<file path="src/rtl/bcd_display_pkg.sv">
// Shared types and constants for the BCD result display: FSM states,
// 7-segment lookup and the add-3 correction used by the double-dabble.
package bcd_display_pkg;

    typedef enum logic {
        IDLE  = 1'b0,
        SHIFT = 1'b1
    } state_t;

    localparam logic [6:0] SEG_BLANK = 7'h00;

    // bit0 = a ... bit6 = g, active-high
    localparam logic [6:0] SEG_LUT [0:9] = '{
        7'h3F, 7'h06, 7'h5B, 7'h4F, 7'h66,
        7'h6D, 7'h7D, 7'h07, 7'h7F, 7'h6F
    };

    // Pre-shift correction: any nibble >= 5 would overflow past 9 when doubled.
    function automatic logic [7:0] dabble_adj(input logic [7:0] bcd);
        logic [3:0] hi;
        logic [3:0] lo;
        hi = bcd[7:4];
        lo = bcd[3:0];
        if (hi >= 4'd5) hi = hi + 4'd3;
        if (lo >= 4'd5) lo = lo + 4'd3;
        return {hi, lo};
    endfunction

endpackage

</file>
<file path="src/rtl/seg7_decoder.sv">
// One BCD digit to active-high 7-segment pattern; non-decimal codes go blank.
module seg7_decoder
    import bcd_display_pkg::*;
(
    input  logic [3:0] bcd,
    output logic [6:0] seg
);

    always_comb begin
        seg = SEG_BLANK;
        if (bcd < 4'd10) seg = SEG_LUT[bcd];
    end

endmodule

</file>
<file path="src/rtl/bcd_display.sv">
// Sequential double-dabble of a small binary result into two BCD digits,
// held in registers and decoded onto two 7-segment displays.
module bcd_display
    import bcd_display_pkg::*;
#(
    parameter int BIN_W    = 5,
    parameter bit LZ_BLANK = 1'b1
) (
    input  logic             clk,
    input  logic             rst,
    input  logic             start,
    input  logic [BIN_W-1:0] bin,
    output logic             busy,
    output logic             done,
    output logic [3:0]       tens,
    output logic [3:0]       ones,
    output logic [6:0]       seg1,
    output logic [6:0]       seg0
);

    localparam int CNT_W = $clog2(BIN_W + 1);
    localparam int SR_W  = 8 + BIN_W;

    if (BIN_W < 1 || BIN_W > 6) begin : g_bad_width
        $error("bcd_display: BIN_W must be 1..6 so the result fits in two digits");
    end

    state_t           state;
    logic [BIN_W-1:0] bin_sr;
    logic [7:0]       bcd;
    logic [CNT_W-1:0] cnt;
    logic             valid;

    logic [7:0]       bcd_adj;
    logic [SR_W-1:0]  shifted;
    logic [CNT_W-1:0] cnt_nxt;
    logic [6:0]       seg1_raw;
    logic [6:0]       seg0_raw;

    always_comb begin
        bcd_adj = dabble_adj(bcd);
        shifted = {bcd_adj, bin_sr} << 1;
        cnt_nxt = cnt + CNT_W'(1);
    end

    always_ff @(posedge clk) begin
        if (rst) begin
            state  <= IDLE;
            bin_sr <= '0;
            bcd    <= '0;
            cnt    <= '0;
            busy   <= 1'b0;
            done   <= 1'b0;
            tens   <= 4'd0;
            ones   <= 4'd0;
            valid  <= 1'b0;
        end else begin
            done <= 1'b0;
            case (state)
                IDLE: begin
                    if (start) begin
                        bin_sr <= bin;
                        bcd    <= '0;
                        cnt    <= '0;
                        busy   <= 1'b1;
                        state  <= SHIFT;
                    end
                end
                SHIFT: begin
                    bcd    <= shifted[SR_W-1 -: 8];
                    bin_sr <= shifted[BIN_W-1:0];
                    cnt    <= cnt_nxt;
                    // Digits are only written on the final step, so the
                    // display never shows a partial conversion.
                    if (cnt_nxt == CNT_W'(BIN_W)) begin
                        tens  <= shifted[SR_W-1 -: 4];
                        ones  <= shifted[SR_W-5 -: 4];
                        valid <= 1'b1;
                        done  <= 1'b1;
                        busy  <= 1'b0;
                        state <= IDLE;
                    end
                end
                default: state <= IDLE;
            endcase
        end
    end

    seg7_decoder u_dec_tens (.bcd(tens), .seg(seg1_raw));
    seg7_decoder u_dec_ones (.bcd(ones), .seg(seg0_raw));

    always_comb begin
        seg0 = valid ? seg0_raw : SEG_BLANK;
        seg1 = valid ? seg1_raw : SEG_BLANK;
        if (LZ_BLANK && tens == 4'd0) seg1 = SEG_BLANK;
    end

endmodule

</file>
<file path="config.mk">
export PLATFORM = asap7
export DESIGN_NAME = bcd_display
export DESIGN_NICKNAME = d
export VERILOG_FILES = /design/src/rtl/bcd_display_pkg.sv /design/src/rtl/seg7_decoder.sv /design/src/rtl/bcd_display.sv
export SDC_FILE = /design/constraint.sdc
export NUM_CORES = 1
export LEC_CHECK = 0
export ABC_CLOCK_PERIOD_IN_PS = 160
export BUFFER_PORTS_ARGS = -buffer_cell BUFx2_ASAP7_75t_R
export CELL_PAD_IN_SITES_DETAIL_PLACEMENT = 1
export CELL_PAD_IN_SITES_GLOBAL_PLACEMENT = 1
export CORE_UTILIZATION = 44
export CORNER = BC
export CTS_CLUSTER_SIZE = 28
export DETAILED_ROUTE_END_ITERATION = 10
export PLACE_DENSITY = 0.84
export SYNTH_ARGS = -nofsm -noshare
export SYNTH_HDL_FRONTEND = slang
export SYNTH_SLANG_ARGS = --single-unit
</file>
<file path="constraint.sdc">
# times in ps, capacitances in fF
create_clock -name clk -period 160 [get_ports clk]
set_input_delay 32 -clock clk [delete_from_list [all_inputs] [get_ports clk]]
set_output_delay 32 -clock clk [all_outputs]
set_load 2 [all_outputs]
</file>
==> key figures, run 1 <==
Min path
  – Worst-case hold path end point: bin_sr[0]$_SDFFE_PP0P_
  – Type of the most critical hold path: in -> reg
  – Startpoint of the lowest-slack hold path: bin[0]
  – Cell count of the worst hold path: 3

Finish
  – Post-layout net count: 274
  – Inserted Diodes: 0
  – Area grow syn2layout: 30.7%
  – Share of cells above drive strength 1: 0.525
  – Post-route non-filler standard cell count: 319

Yosys
  – Count of cell types in the netlist: 31
  – Share of the yosys chip area belonging to registers: 0.328
  – Total number of yosys warnings: 1
  – Cell count after synthesis: 202
  – #FFs+latches synth: 28
  – Post-Synthesis Net Count: 210
  – Post-Syn Area per Cell: 0.123 um^2
  – Post-Syn Area: 24.9 um^2

Critical path
  – Reg2reg end: tens[3]$_SDFFE_PP0P_
  – Slowest CP cell: DFFHQNx2_ASAP7_75t_R
  – Setup crit start kind: flop
  – Crit-path max cell delay: 54 ps
  – Category of the critical setup timing path: reg -> out
  – Crit path arrival time: 179 ps
  – CP Max Fanout: 6
  – Crit end category: output port
  – Cells along the critical path: INVx2, OA21x2, AO21x1, OA211x2, BUFx3
  – Critical Path RT: 128 ps
  – Path depth of the worst reg2reg path: 5
  – Worst reg2reg startpoint: cnt[1]$_SDFFE_PP0P_
  – Internal reg-to-reg setup slack: 9 ps

STA
  – Tightest Pin Transition: 43.9 ps
  – Max Transition Viols Final: 0
  – Unrepaired setup endpoints after global routing: yes
  – Fin. Hold Viols: 0
  – Portion of the clock cycle consumed by the worst path in the final layout: 1.32
  – Worst clock skew: 3.10 ps
  – Setup-violating endpoint count in the final report: 20
  – Final Critical Period: 211 ps
  – Slack of the critical path: -51.3 ps
  – Worst slew margin relative to its limit: 0.863
  – Maximum clock rate: 4730 MHz

Drt
  – Remaining number of nets flagged by the antenna check after routing: 0
  – DRC Markers: 0
  – Vias after detailed routing: 1952
  – Detailed Route WL: 524 um
  – Detailed router's first-iteration violation count: 57
  – Router iterations before antenna repair: 3
  – Average routed wire per standard cell: 1.64 um
  – Detail-routed via count per cell: 6.12

Run
  – Number of violations of the max-capacitance limit: 0

Place
  – Number of instances in the placed design: 308
  – Post-placement setup slack: -7.36 ps
  – Half-perimeter wire length after detailed placement: 383 um
  – Global placement routability congestion: 0.551
  – Number of buffer cells added on primary ports: 31

CTS
  – CTS H-Tree Depth: 1
  – Number of sinks handled by clock tree synthesis: 28
  – Cts hold-fix bufs: 0
  – Clock latency of the later-clocked register in the worst-skew pair: 39 ps
  – Cell at the root of the clock tree: BUFx2_ASAP7_75t_R
  – Num CTS Buffers: 3
  – Clock slew at reported path FFs: 35 ps
  – Clock tree from TritonCTS: built
  – Maximum buffer depth of the clock tree: 2

GRT
  – GRT Resource Usage Total: 0.0731
  – Wire length of the first global-routing pass: 856 um
  – Maximum number of pins on one net before global-route repair: 16
  – Number of global-route vias before repair: 1929
  – Total overflow reported by the global router: 0

Power
  – Power Density: 13900 mW/mm^2
  – LEAKAGE: 25.3 nW
  – Max rail drop VDD: 3.14 mV

Floorplan
  – Core region area: 54.3 um^2
  – Count of standard-cell rows: 27
  – Initial core utilization: 0.458
  – Floorplan die area: 90.6 um^2
  – Die Span Y: 9.52 um
  – Number of top-level pins: 32
  – Die width: 9.52 um

Outcome
  – Result of the run: finished, violations left
  – Failing checks: negative setup slack
-- through the flow --
step / hold slack [ps] / setup TNS (ps) / instance area, um^2 / utilization / power [mW]
2_1_floorplan: 37.8 / 0 / 24.9 / - / 0.326
3_3_place_gp: 39.9 / -15.7 / 30.5 / 0.562 / 0.340
3_5_place_dp: 41.2 / -22.9 / 30.5 / 0.562 / 0.341
4_1_cts: 14.3 / -664 / 32.1 / 0.590 / 0.456
5_1_grt: 12.8 / -791 / 32.5 / 0.598 / 0.465
6_report: 14.6 / -670 / 32.5 / 0.598 / 0.453
-- routing by layer --
metal | part of all wire | track usage | wire (um)
M2 | 0.39 | 0.149 | 203
M3 | 0.52 | 0.165 | 272
M4 | 0.071 | 0.0165 | 37
M5 | 0.019 | 0.0206 | 10
M6 | 0 | 0 | 0
M7 | 0 | 0 | 0
-- synth_stat cells (all sizes together) --
library cell / instances / area [um^2]
AO21: 24 / 2.11
INV: 24 / 1.21
XOR2: 3 / 0.481
NOR2: 8 / 0.700
AND2: 12 / 1.05
OAI22: 4 / 0.583
AOI21: 6 / 0.700
OAI21: 5 / 0.583
OR2: 2 / 0.175
OR5: 1 / 0.117
OA21: 16 / 1.63
OR3: 8 / 0.700
BUF: 15 / 1.43
OR4: 2 / 0.233
NAND2: 14 / 1.28
AOI221: 1 / 0.204
AOI211: 4 / 0.700
AO32: 2 / 0.233
OA211: 9 / 1.05
AND3: 9 / 0.787
AO22: 3 / 0.423
DFFHQN: 28 / 8.16
XNOR2: 2 / 0.321
-- placed cells by master, fill, tap and decap left out, drive strengths merged --
| master | instances |
|---|---|
| INV | 24 |
| XNOR2 | 2 |
| AND3 | 9 |
| AOI221 | 1 |
| AOI211 | 4 |
| AO22 | 3 |
| OA211 | 9 |
| DFFHQN | 28 |
| NAND2 | 14 |
| OR5 | 1 |
| AND2 | 12 |
| OR3 | 8 |
| BUF | 78 |
| OR4 | 2 |
| OR2 | 2 |
| OAI22 | 4 |
| OA21 | 16 |
| OAI21 | 5 |
| XOR2 | 3 |
| NOR2 | 8 |
| AO32 | 2 |
| AOI21 | 6 |
| AO21 | 24 |
-- sequential cells by signal, summed over array words and instances (netlist names) --
| signal | flops |
|---|---|
| bcd | 8 |
| bin_sr | 5 |
| busy | 1 |
| cnt | 3 |
| done | 1 |
| ones | 4 |
| state | 1 |
| tens | 4 |
| valid | 1 |
-- cells by family (layout without fill, tap and decap cells) --
group / Yosys count / in the layout / share of synthesized area
AOI/OAI and AO/OA: 74 / 74 / 0.331
xor gates and xnor gates: 5 / 5 / 0.0322
buffers and inverters: 39 / 102 / 0.106
DFF: 28 / 28 / 0.328
and+or+nand+nor: 56 / 56 / 0.203
-- power breakdown --
part	leakage (nW)	switching, mW	internal (mW)
logic	20.4	0.0282	0.0257
clock network	0.217	0.0813	0.0408
registers	4.72	0.00645	0.270
-- cell type report --
type / count / area [um^2]
fillers: 433 / 21.8
repair buffers: 74 / 6.95
well taps: 54 / 1.57
clock buffers: 4 / 0.335
flip-flops and latches: 28 / 8.21
multi-input cells: 135 / 14.2
inverters: 24 / 1.25
-- worst max-delay path, delay by kind of cell, from the launching register on --
family                 cells  cell delay, ps
buffers and inverters      2              24
AOI/OAI and AO/OA          3              61
DFF                        1              54
-- worst max path at each step --
| stage | startpoint | slack [ps] | to | depth (start not counted) |
|---|---|---|---|---|
| 2_1_floorplan | ones[1]$_SDFFE_PP0P_ | 5 | seg0[5] | 5 |
| 3_3_place_gp | ones[3]$_SDFFE_PP0P_ | -6 | seg0[3] | 5 |
| 3_5_place_dp | ones[3]$_SDFFE_PP0P_ | -7 | seg0[3] | 5 |
| 4_1_cts | tens[1]$_SDFFE_PP0P_ | -48 | seg1[3] | 5 |
| 5_1_grt | ones[3]$_SDFFE_PP0P_ | -57 | seg0[5] | 5 |
| 6_report | ones[3]$_SDFFE_PP0P_ | -51 | seg0[5] | 5 |
-- what timing repair did --
action / CTS / global route
endpoints found under the setup margin: 21 / 21
resized for setup: 26 / 14
endpoints found under the hold margin: 0 / 0
setup buffers: 8 / 2
pin swaps: 7 / 6
(Power assumes the default switching activity.)
==> inputs of run 2 (changes only) <==
--- a/config.mk
+++ b/config.mk
@@ -9,6 +9,7 @@
 export BUFFER_PORTS_ARGS = -buffer_cell BUFx2_ASAP7_75t_R
 export CELL_PAD_IN_SITES_DETAIL_PLACEMENT = 1
 export CELL_PAD_IN_SITES_GLOBAL_PLACEMENT = 1
+export CORE_ASPECT_RATIO = 1.5
 export CORE_UTILIZATION = 44
 export CORNER = BC
 export CTS_CLUSTER_SIZE = 28
==> run 2 against run 1 <==
Net effect:
- the flow still finishes with violations (negative setup slack)
- worst hold slack improved by 1.0 ps
- wire length rose by 6.1%
- via count up 0.20%
- non-clock buffer count up 3
- fmax is 0.44% higher
- register-to-register slack got worse by 3 ps
- utilization up 1.2 points
- first-iteration DRC count decreased by 75%
- largest cell class unchanged
- highest routed layer unchanged
==> key figures, run 2 (synthesis results as in run 1) <==
Outcome
  – Result of the run: finished, violations left (unchanged)
  – Failing checks: negative setup slack (unchanged)

Critical path
  – Cells along the critical path: INVx2, OA21x2, AO21x1, OA211x2, BUFx3 (unchanged)
  – Crit-path max cell delay: 54 ps (about the same)
  – Crit end category: output port (unchanged)
  – CP Max Fanout: 5 (was 6)
  – Crit path arrival time: 178 ps (was 179 ps)
  – Slowest CP cell: DFFHQNx1_ASAP7_75t_R (was DFFHQNx2_ASAP7_75t_R)
  – Path depth of the worst reg2reg path: 5 (unchanged)
  – Category of the critical setup timing path: reg -> out (unchanged)
  – Critical Path RT: 128 ps (about the same)
  – Setup crit start kind: flop (unchanged)

Min path
  – Type of the most critical hold path: in -> reg (unchanged)
  – Cell count of the worst hold path: 3 (unchanged)

Finish
  – Area grow syn2layout: 33.5% (was 30.7%)
  – Max FFs per register: 8 (unchanged)
  – Largest register by flop count: bcd (unchanged)
  – Leading cell types in the layout, fill and taps excluded: BUFx3_ASAP7_75t_R (55), DFFHQNx1_ASAP7_75t_R (26), AO21x1_ASAP7_75t_R (23), OA21x2_ASAP7_75t_R (16), INVx1_ASAP7_75t_R (15) (was BUFx3_ASAP7_75t_R (52), DFFHQNx1_ASAP7_75t_R (25), AO21x1_ASAP7_75t_R (23), INVx1_ASAP7_75t_R (17), OA21x2_ASAP7_75t_R (16))
  – Most common library cell in the layout ignoring fill and taps: BUFx3_ASAP7_75t_R (unchanged)
  – Fin util: 0.611 (was 0.598)
  – Final cell area excluding filler cells: 33.2 um^2 (was 32.5 um^2)
  – Inserted Diodes: 0 (unchanged)
  – Share of cells above drive strength 1: 0.534 (was 0.525)
  – Post-layout net count: 277 (was 274)
  – Leading registers by flop count: bcd (8), bin_sr (5) (unchanged)
  – Post-route non-filler standard cell count: 334 (was 319)

STA
  – Tightest Pin Transition: 58.6 ps (was 43.9 ps)
  – Worst clock skew: 4.18 ps (was 3.10 ps)
  – Slack of the critical path: -50.3 ps (was -51.3 ps)
  – Setup-violating endpoint count in the final report: 20 (unchanged)
  – Final Critical Period: 210 ps (was 211 ps)
  – Maximum clock rate: 4750 MHz (was 4730 MHz)
  – Worst slew margin relative to its limit: 0.817 (was 0.863)
  – Max Transition Viols Final: 0 (unchanged)
  – Unrepaired setup endpoints after global routing: yes (unchanged)
  – Portion of the clock cycle consumed by the worst path in the final layout: 1.31 (was 1.32)
  – Fin. Hold Viols: 0 (unchanged)

CTS
  – Cts hold-fix bufs: 0 (unchanged)
  – Clock slew at reported path FFs: 35 ps (about the same)
  – CTS H-Tree Depth: 1 (unchanged)
  – Cell at the root of the clock tree: BUFx2_ASAP7_75t_R (unchanged)
  – Number of sinks handled by clock tree synthesis: 28 (unchanged)
  – Maximum buffer depth of the clock tree: 2 (unchanged)
  – Clock latency of the later-clocked register in the worst-skew pair: 39 ps (about the same)
  – Num CTS Buffers: 3 (unchanged)
  – Clock tree from TritonCTS: built (unchanged)

Drt
  – DRC Markers: 0 (unchanged)
  – Average routed wire per standard cell: 1.66 um (was 1.64 um)
  – Vias after detailed routing: 1956 (was 1952)
  – Amount of wire on M4 after detailed routing: 22 um (was 37 um)
  – Detailed Route WL: 556 um (was 524 um)
  – Detailed router's first-iteration violation count: 14 (was 57)
  – M3 layer wire length in the routed design: 333 um (was 272 um)
  – Router iterations before antenna repair: 2 (was 3)
  – Remaining number of nets flagged by the antenna check after routing: 0 (unchanged)
  – DRT M2 WL: 191 um (was 203 um)
  – Detail-routed via count per cell: 5.86 (was 6.12)

Floorplan
  – Count of standard-cell rows: 33 (was 27)
  – Number of top-level pins: 32 (unchanged)
  – Die Span Y: 11.2 um (was 9.52 um)
  – Initial core utilization: 0.457 (was 0.458)
  – Core region area: 54.4 um^2 (was 54.3 um^2)
  – Die width: 8.14 um (was 9.52 um)
  – Floorplan die area: 91.2 um^2 (was 90.6 um^2)

GRT
  – Wire length of the first global-routing pass: 873 um (was 856 um)
  – Maximum number of pins on one net before global-route repair: 19 (was 16)
  – GRT Resource Usage Total: 0.0753 (was 0.0731)
  – Number of global-route vias before repair: 1983 (was 1929)
  – Total overflow reported by the global router: 0 (unchanged)

Place
  – Number of instances in the placed design: 320 (was 308)
  – Post-placement setup slack: -3.36 ps (was -7.36 ps)
  – Placed Instance Area: 30.8 um^2 (was 30.5 um^2)
  – Number of buffer cells added on primary ports: 31 (unchanged)
  – Global placement routability congestion: 0.546 (was 0.551)
  – Half-perimeter wire length after detailed placement: 413 um (was 383 um)

Power
  – Max rail drop VDD: 4.41 mV (was 3.14 mV)
  – LEAKAGE: 26.1 nW (was 25.3 nW)
  – Power Density: 13600 mW/mm^2 (was 13900 mW/mm^2)

Run
  – Number of violations of the max-capacitance limit: 0 (unchanged)
[run 2: layout make-up]
class                           instances  area, um^2
Inverter                               24        1.27
Timing Repair Buffer                   77        7.29
Sequential cell                        28        8.19
Multi-Input combinational cell        135        14.2
Tap cell                               66        1.92
Fill cell                             422        21.2
Clock buffer                            4       0.335
[run 2: worst paths after layout]
check,from,endpoint,slack (ps)
max,ones[3]$_SDFFE_PP0P_,seg0[5],-50
min,rst,bcd[2]$_SDFFE_PP0P_,16
max reg2reg,cnt[1]$_SDFFE_PP0P_,tens[3]$_SDFFE_PP0P_,6
min reg2reg,bin_sr[4]$_SDFFE_PP0P_,ones[0]$_SDFFE_PP0P_,43
[run 2: critical path: cells and delay by family, from the launching register on]
kind / cells / cell delay (ps)
buf+inv: 2 / 26
flops: 1 / 54
compound gates: 3 / 59
[run 2: through the flow]
step | total power, mW | hold slack (ps) | setup TNS (ps)
6_report | 0.450 | 15.7 | -675
5_1_grt | 0.460 | 14.0 | -782
2_1_floorplan | 0.326 | 37.8 | 0
3_3_place_gp | 0.339 | 40.0 | -4.68
3_5_place_dp | 0.340 | 42.6 | -16.5
4_1_cts | 0.453 | 14.7 | -651
[run 2: where the power goes]
part	leakage [nW]	switching, mW	total (mW)	internal [mW]
Clock	0.217	0.0799	0.121	0.0408
Combinational	21.2	0.0279	0.0525	0.0246
Sequential	4.68	0.00688	0.277	0.270
Total	26.1	0.115	0.450	0.336
[run 2: per-layer routing]
layer | global-route usage | vias up | share of wire
M7 | 0 | - | 0
M1 | - | 822 | -
M2 | 0.123 | 1064 | 0.34
M3 | 0.200 | 62 | 0.60
M6 | 0 | 0 | 0
M4 | 0.0127 | 8 | 0.040
M5 | 0.0212 | 0 | 0.016
[run 2: what timing repair did]
action,in CTS,in global routing
resized for setup,33,11
setup buffers,5,8
pin swaps,7,10
endpoints found under the setup margin,21,21
==> inputs of run 3 (changes only) <==
--- a/config.mk
+++ b/config.mk
@@ -15,6 +15,7 @@
 export CTS_CLUSTER_SIZE = 28
 export DETAILED_ROUTE_END_ITERATION = 10
 export PLACE_DENSITY = 0.84
+export SKIP_LAST_GASP = 1
 export SYNTH_ARGS = -nofsm -noshare
 export SYNTH_HDL_FRONTEND = slang
 export SYNTH_SLANG_ARGS = --single-unit
==> run 3 against run 2 <==
Net effect:
- first-iteration DRC count increased by 79%
- highest routed layer unchanged
- global-route usage fell by 0.13 points
- total power is essentially flat
- largest power group unchanged
- critical endpoint is now seg0[3]
- via count grew 0.15%
- clock skew is 0.61 ps higher
- the flow still finishes with violations (negative setup slack)
- critical path depth stayed put
- sequential power hardly changed
- setup slack got worse by 2.0 ps
==> key figures, run 3 (synthesis results as in run 1) <==
CTS
  – Cts hold-fix bufs: 0 (unchanged)
  – Maximum buffer depth of the clock tree: 2 (unchanged)
  – Num CTS Buffers: 3 (unchanged)
  – CTS H-Tree Depth: 1 (unchanged)
  – Clock tree from TritonCTS: built (unchanged)
  – Clock latency of the later-clocked register in the worst-skew pair: 39 ps (about the same)
  – Cell at the root of the clock tree: BUFx2_ASAP7_75t_R (unchanged)
  – Number of sinks handled by clock tree synthesis: 28 (unchanged)
  – Clock slew at reported path FFs: 36 ps (was 35 ps)

STA
  – Unrepaired setup endpoints after global routing: yes (unchanged)
  – Tightest Pin Transition: 59.1 ps (was 58.6 ps)
  – Worst-case hold slack: 14.9 ps (was 15.7 ps)
  – Setup TNS Final: -690 ps (was -675 ps)
  – Worst clock skew: 4.78 ps (was 4.18 ps)
  – Worst slew margin relative to its limit: 0.815 (was 0.817)
  – Setup-violating endpoint count in the final report: 20 (unchanged)
  – Maximum clock rate: 4710 MHz (was 4750 MHz)
  – Portion of the clock cycle consumed by the worst path in the final layout: 1.33 (was 1.31)
  – Max Transition Viols Final: 0 (unchanged)
  – Fin. Hold Viols: 0 (unchanged)
  – Final Critical Period: 212 ps (was 210 ps)
  – Slack of the critical path: -52.4 ps (was -50.3 ps)

Power
  – Max rail drop VDD: 4.40 mV (was 4.41 mV)
  – Power dissipated by switching net loads: 0.114 mW (was 0.115 mW)
  – Clock network fraction of design power: 0.267 (was 0.268)
  – Design Power: 0.450 mW (about the same)
  – Power Density: 13600 mW/mm^2 (about the same)
  – Part of the power in registers: 0.616 (was 0.615)
  – P_int: 0.336 mW (about the same)
  – Proportion of power drawn by combinational gates: 0.117 (about the same)
  – Switching Fraction: 0.254 (was 0.255)
  – LEAKAGE: 25.7 nW (was 26.1 nW)

Finish
  – Most common library cell in the layout ignoring fill and taps: BUFx3_ASAP7_75t_R (unchanged)
  – Share of cells above drive strength 1: 0.532 (was 0.534)
  – Post-layout net count: 276 (was 277)
  – Leading cell types in the layout, fill and taps excluded: BUFx3_ASAP7_75t_R (55), DFFHQNx1_ASAP7_75t_R (26), AO21x1_ASAP7_75t_R (23), OA21x2_ASAP7_75t_R (16), INVx1_ASAP7_75t_R (15) (unchanged)
  – Inserted Diodes: 0 (unchanged)
  – Area grow syn2layout: 32.6% (was 33.5%)
  – Leading registers by flop count: bcd (8), bin_sr (5) (unchanged)
  – Max FFs per register: 8 (unchanged)
  – Largest register by flop count: bcd (unchanged)
  – Final cell area excluding filler cells: 33.0 um^2 (was 33.2 um^2)

Min path
  – Startpoint of the lowest-slack hold path: rst (unchanged)
  – Type of the most critical hold path: in -> reg (unchanged)

Critical path
  – Crit end category: output port (unchanged)
  – Internal reg-to-reg setup slack: 5 ps (was 6 ps)
  – Path depth of the worst reg2reg path: 5 (unchanged)
  – Setup crit start kind: flop (unchanged)
  – Reg2reg end: tens[3]$_SDFFE_PP0P_ (unchanged)
  – Worst reg2reg startpoint: cnt[1]$_SDFFE_PP0P_ (unchanged)
  – Category of the critical setup timing path: reg -> out (unchanged)
  – Critical path capture point: seg0[3] (was seg0[5])
  – CP Max Fanout: 5 (unchanged)
  – Crit path arrival time: 180 ps (was 178 ps)
  – Critical Path RT: 128 ps (about the same)
  – Worst Setup SP: ones[3]$_SDFFE_PP0P_ (unchanged)

Floorplan
  – Die Span Y: 11.2 um (unchanged)
  – Die width: 8.14 um (unchanged)
  – Core region area: 54.4 um^2 (unchanged)
  – Number of top-level pins: 32 (unchanged)
  – Floorplan die area: 91.2 um^2 (unchanged)
  – Initial core utilization: 0.457 (unchanged)
  – Count of standard-cell rows: 33 (unchanged)

Place
  – Global placement routability congestion: 0.546 (unchanged)
  – Half-perimeter wire length after detailed placement: 413 um (unchanged)
  – Number of buffer cells added on primary ports: 31 (unchanged)
  – Placed Instance Area: 30.8 um^2 (unchanged)

Drt
  – Vias after detailed routing: 1959 (was 1956)
  – Detail-routed via count per cell: 5.88 (was 5.86)
  – Router iterations before antenna repair: 2 (unchanged)
  – DRC Markers: 0 (unchanged)
  – Remaining number of nets flagged by the antenna check after routing: 0 (unchanged)
  – Detailed router's first-iteration violation count: 25 (was 14)
  – Detailed Route WL: 571 um (was 556 um)
  – Average routed wire per standard cell: 1.71 um (was 1.66 um)

Run
  – Number of violations of the max-capacitance limit: 0 (unchanged)

GRT
  – Wire length of the first global-routing pass: 865 um (was 873 um)
  – Total overflow reported by the global router: 0 (unchanged)
  – GRT Resource Usage Total: 0.0740 (was 0.0753)
  – Maximum number of pins on one net before global-route repair: 19 (unchanged)
  – Number of global-route vias before repair: 1981 (was 1983)

Outcome
  – Failing checks: negative setup slack (unchanged)
  – Result of the run: finished, violations left (unchanged)
==> run 3: cell types whose count changed in the layout (fill, tap and decap cells not counted) <==
cell,before,now
BUFx6f_ASAP7_75t_R,12,10
BUFx2_ASAP7_75t_R,13,14
==> run 3: power groups by stage <==
stage	Combinational (mW)	Sequential (mW)	Clock (mW)
after floorplan	0.0405	0.286	0
after global placement	0.0519	0.287	0
after detailed placement	0.0527	0.287	0
after CTS	0.0529	0.277	0.123
after global routing	0.0548	0.278	0.127
final	0.0526	0.277	0.120
==> run 3: how the worst min path moves through the flow <==
stage                             endpoint  depth (start not counted)
global placement    bin_sr[3]$_SDFFE_PP0P_                          1
global route        bin_sr[0]$_SDFFE_PP0P_                          3
floorplan             ones[0]$_SDFFE_PP0P_                          1
finish                 bcd[2]$_SDFFE_PP0P_                          3
CTS                 bin_sr[0]$_SDFFE_PP0P_                          3
detailed placement  bin_sr[2]$_SDFFE_PP0P_                          1
==> run 3: worst max-delay path: stages (launching register included) <==
cell                  delay (ps)
DFFHQNx1_ASAP7_75t_R          54
INVx2_ASAP7_75t_R             11
OA21x2_ASAP7_75t_R            19
AO21x1_ASAP7_75t_R            16
OA211x2_ASAP7_75t_R           25
BUFx3_ASAP7_75t_R             15
==> run 3: timing repair <==
item,in CTS,in global routing
pin swaps,6,4
gates resized for setup,23,16
endpoints found under the setup margin,21,21
setup buffers,5,6
==> run 3: routing by layer <==
| layer | GRT usage | vias to the layer above | wire length, um |
|---|---|---|---|
| M7 | 0 | - | 0 |
| M6 | 0 | 0 | 0 |
| M5 | 0.0208 | 0 | 8 |
| M4 | 0.0136 | 8 | 25 |
| M3 | 0.193 | 57 | 342 |
| M2 | 0.123 | 1074 | 194 |
| M1 | - | 820 | - |
==> run 3: cell type report <==
class / count / area, um^2
multi-input combinational: 135 / 14.2
tap: 66 / 1.92
clock buffer: 4 / 0.335
timing repair buffer: 76 / 7.07
fill: 439 / 21.4
inverter: 24 / 1.27
sequential: 28 / 8.19
==> run 3: through the flow <==
step	utilization	cells	setup slack, ps
after floorplan	-	202	5.31
after global placement	0.567	320	-2.24
after detailed placement	0.567	320	-3.36
after CTS	0.593	329	-48.3
after global routing	0.607	333	-56.9
final	0.607	333	-52.4
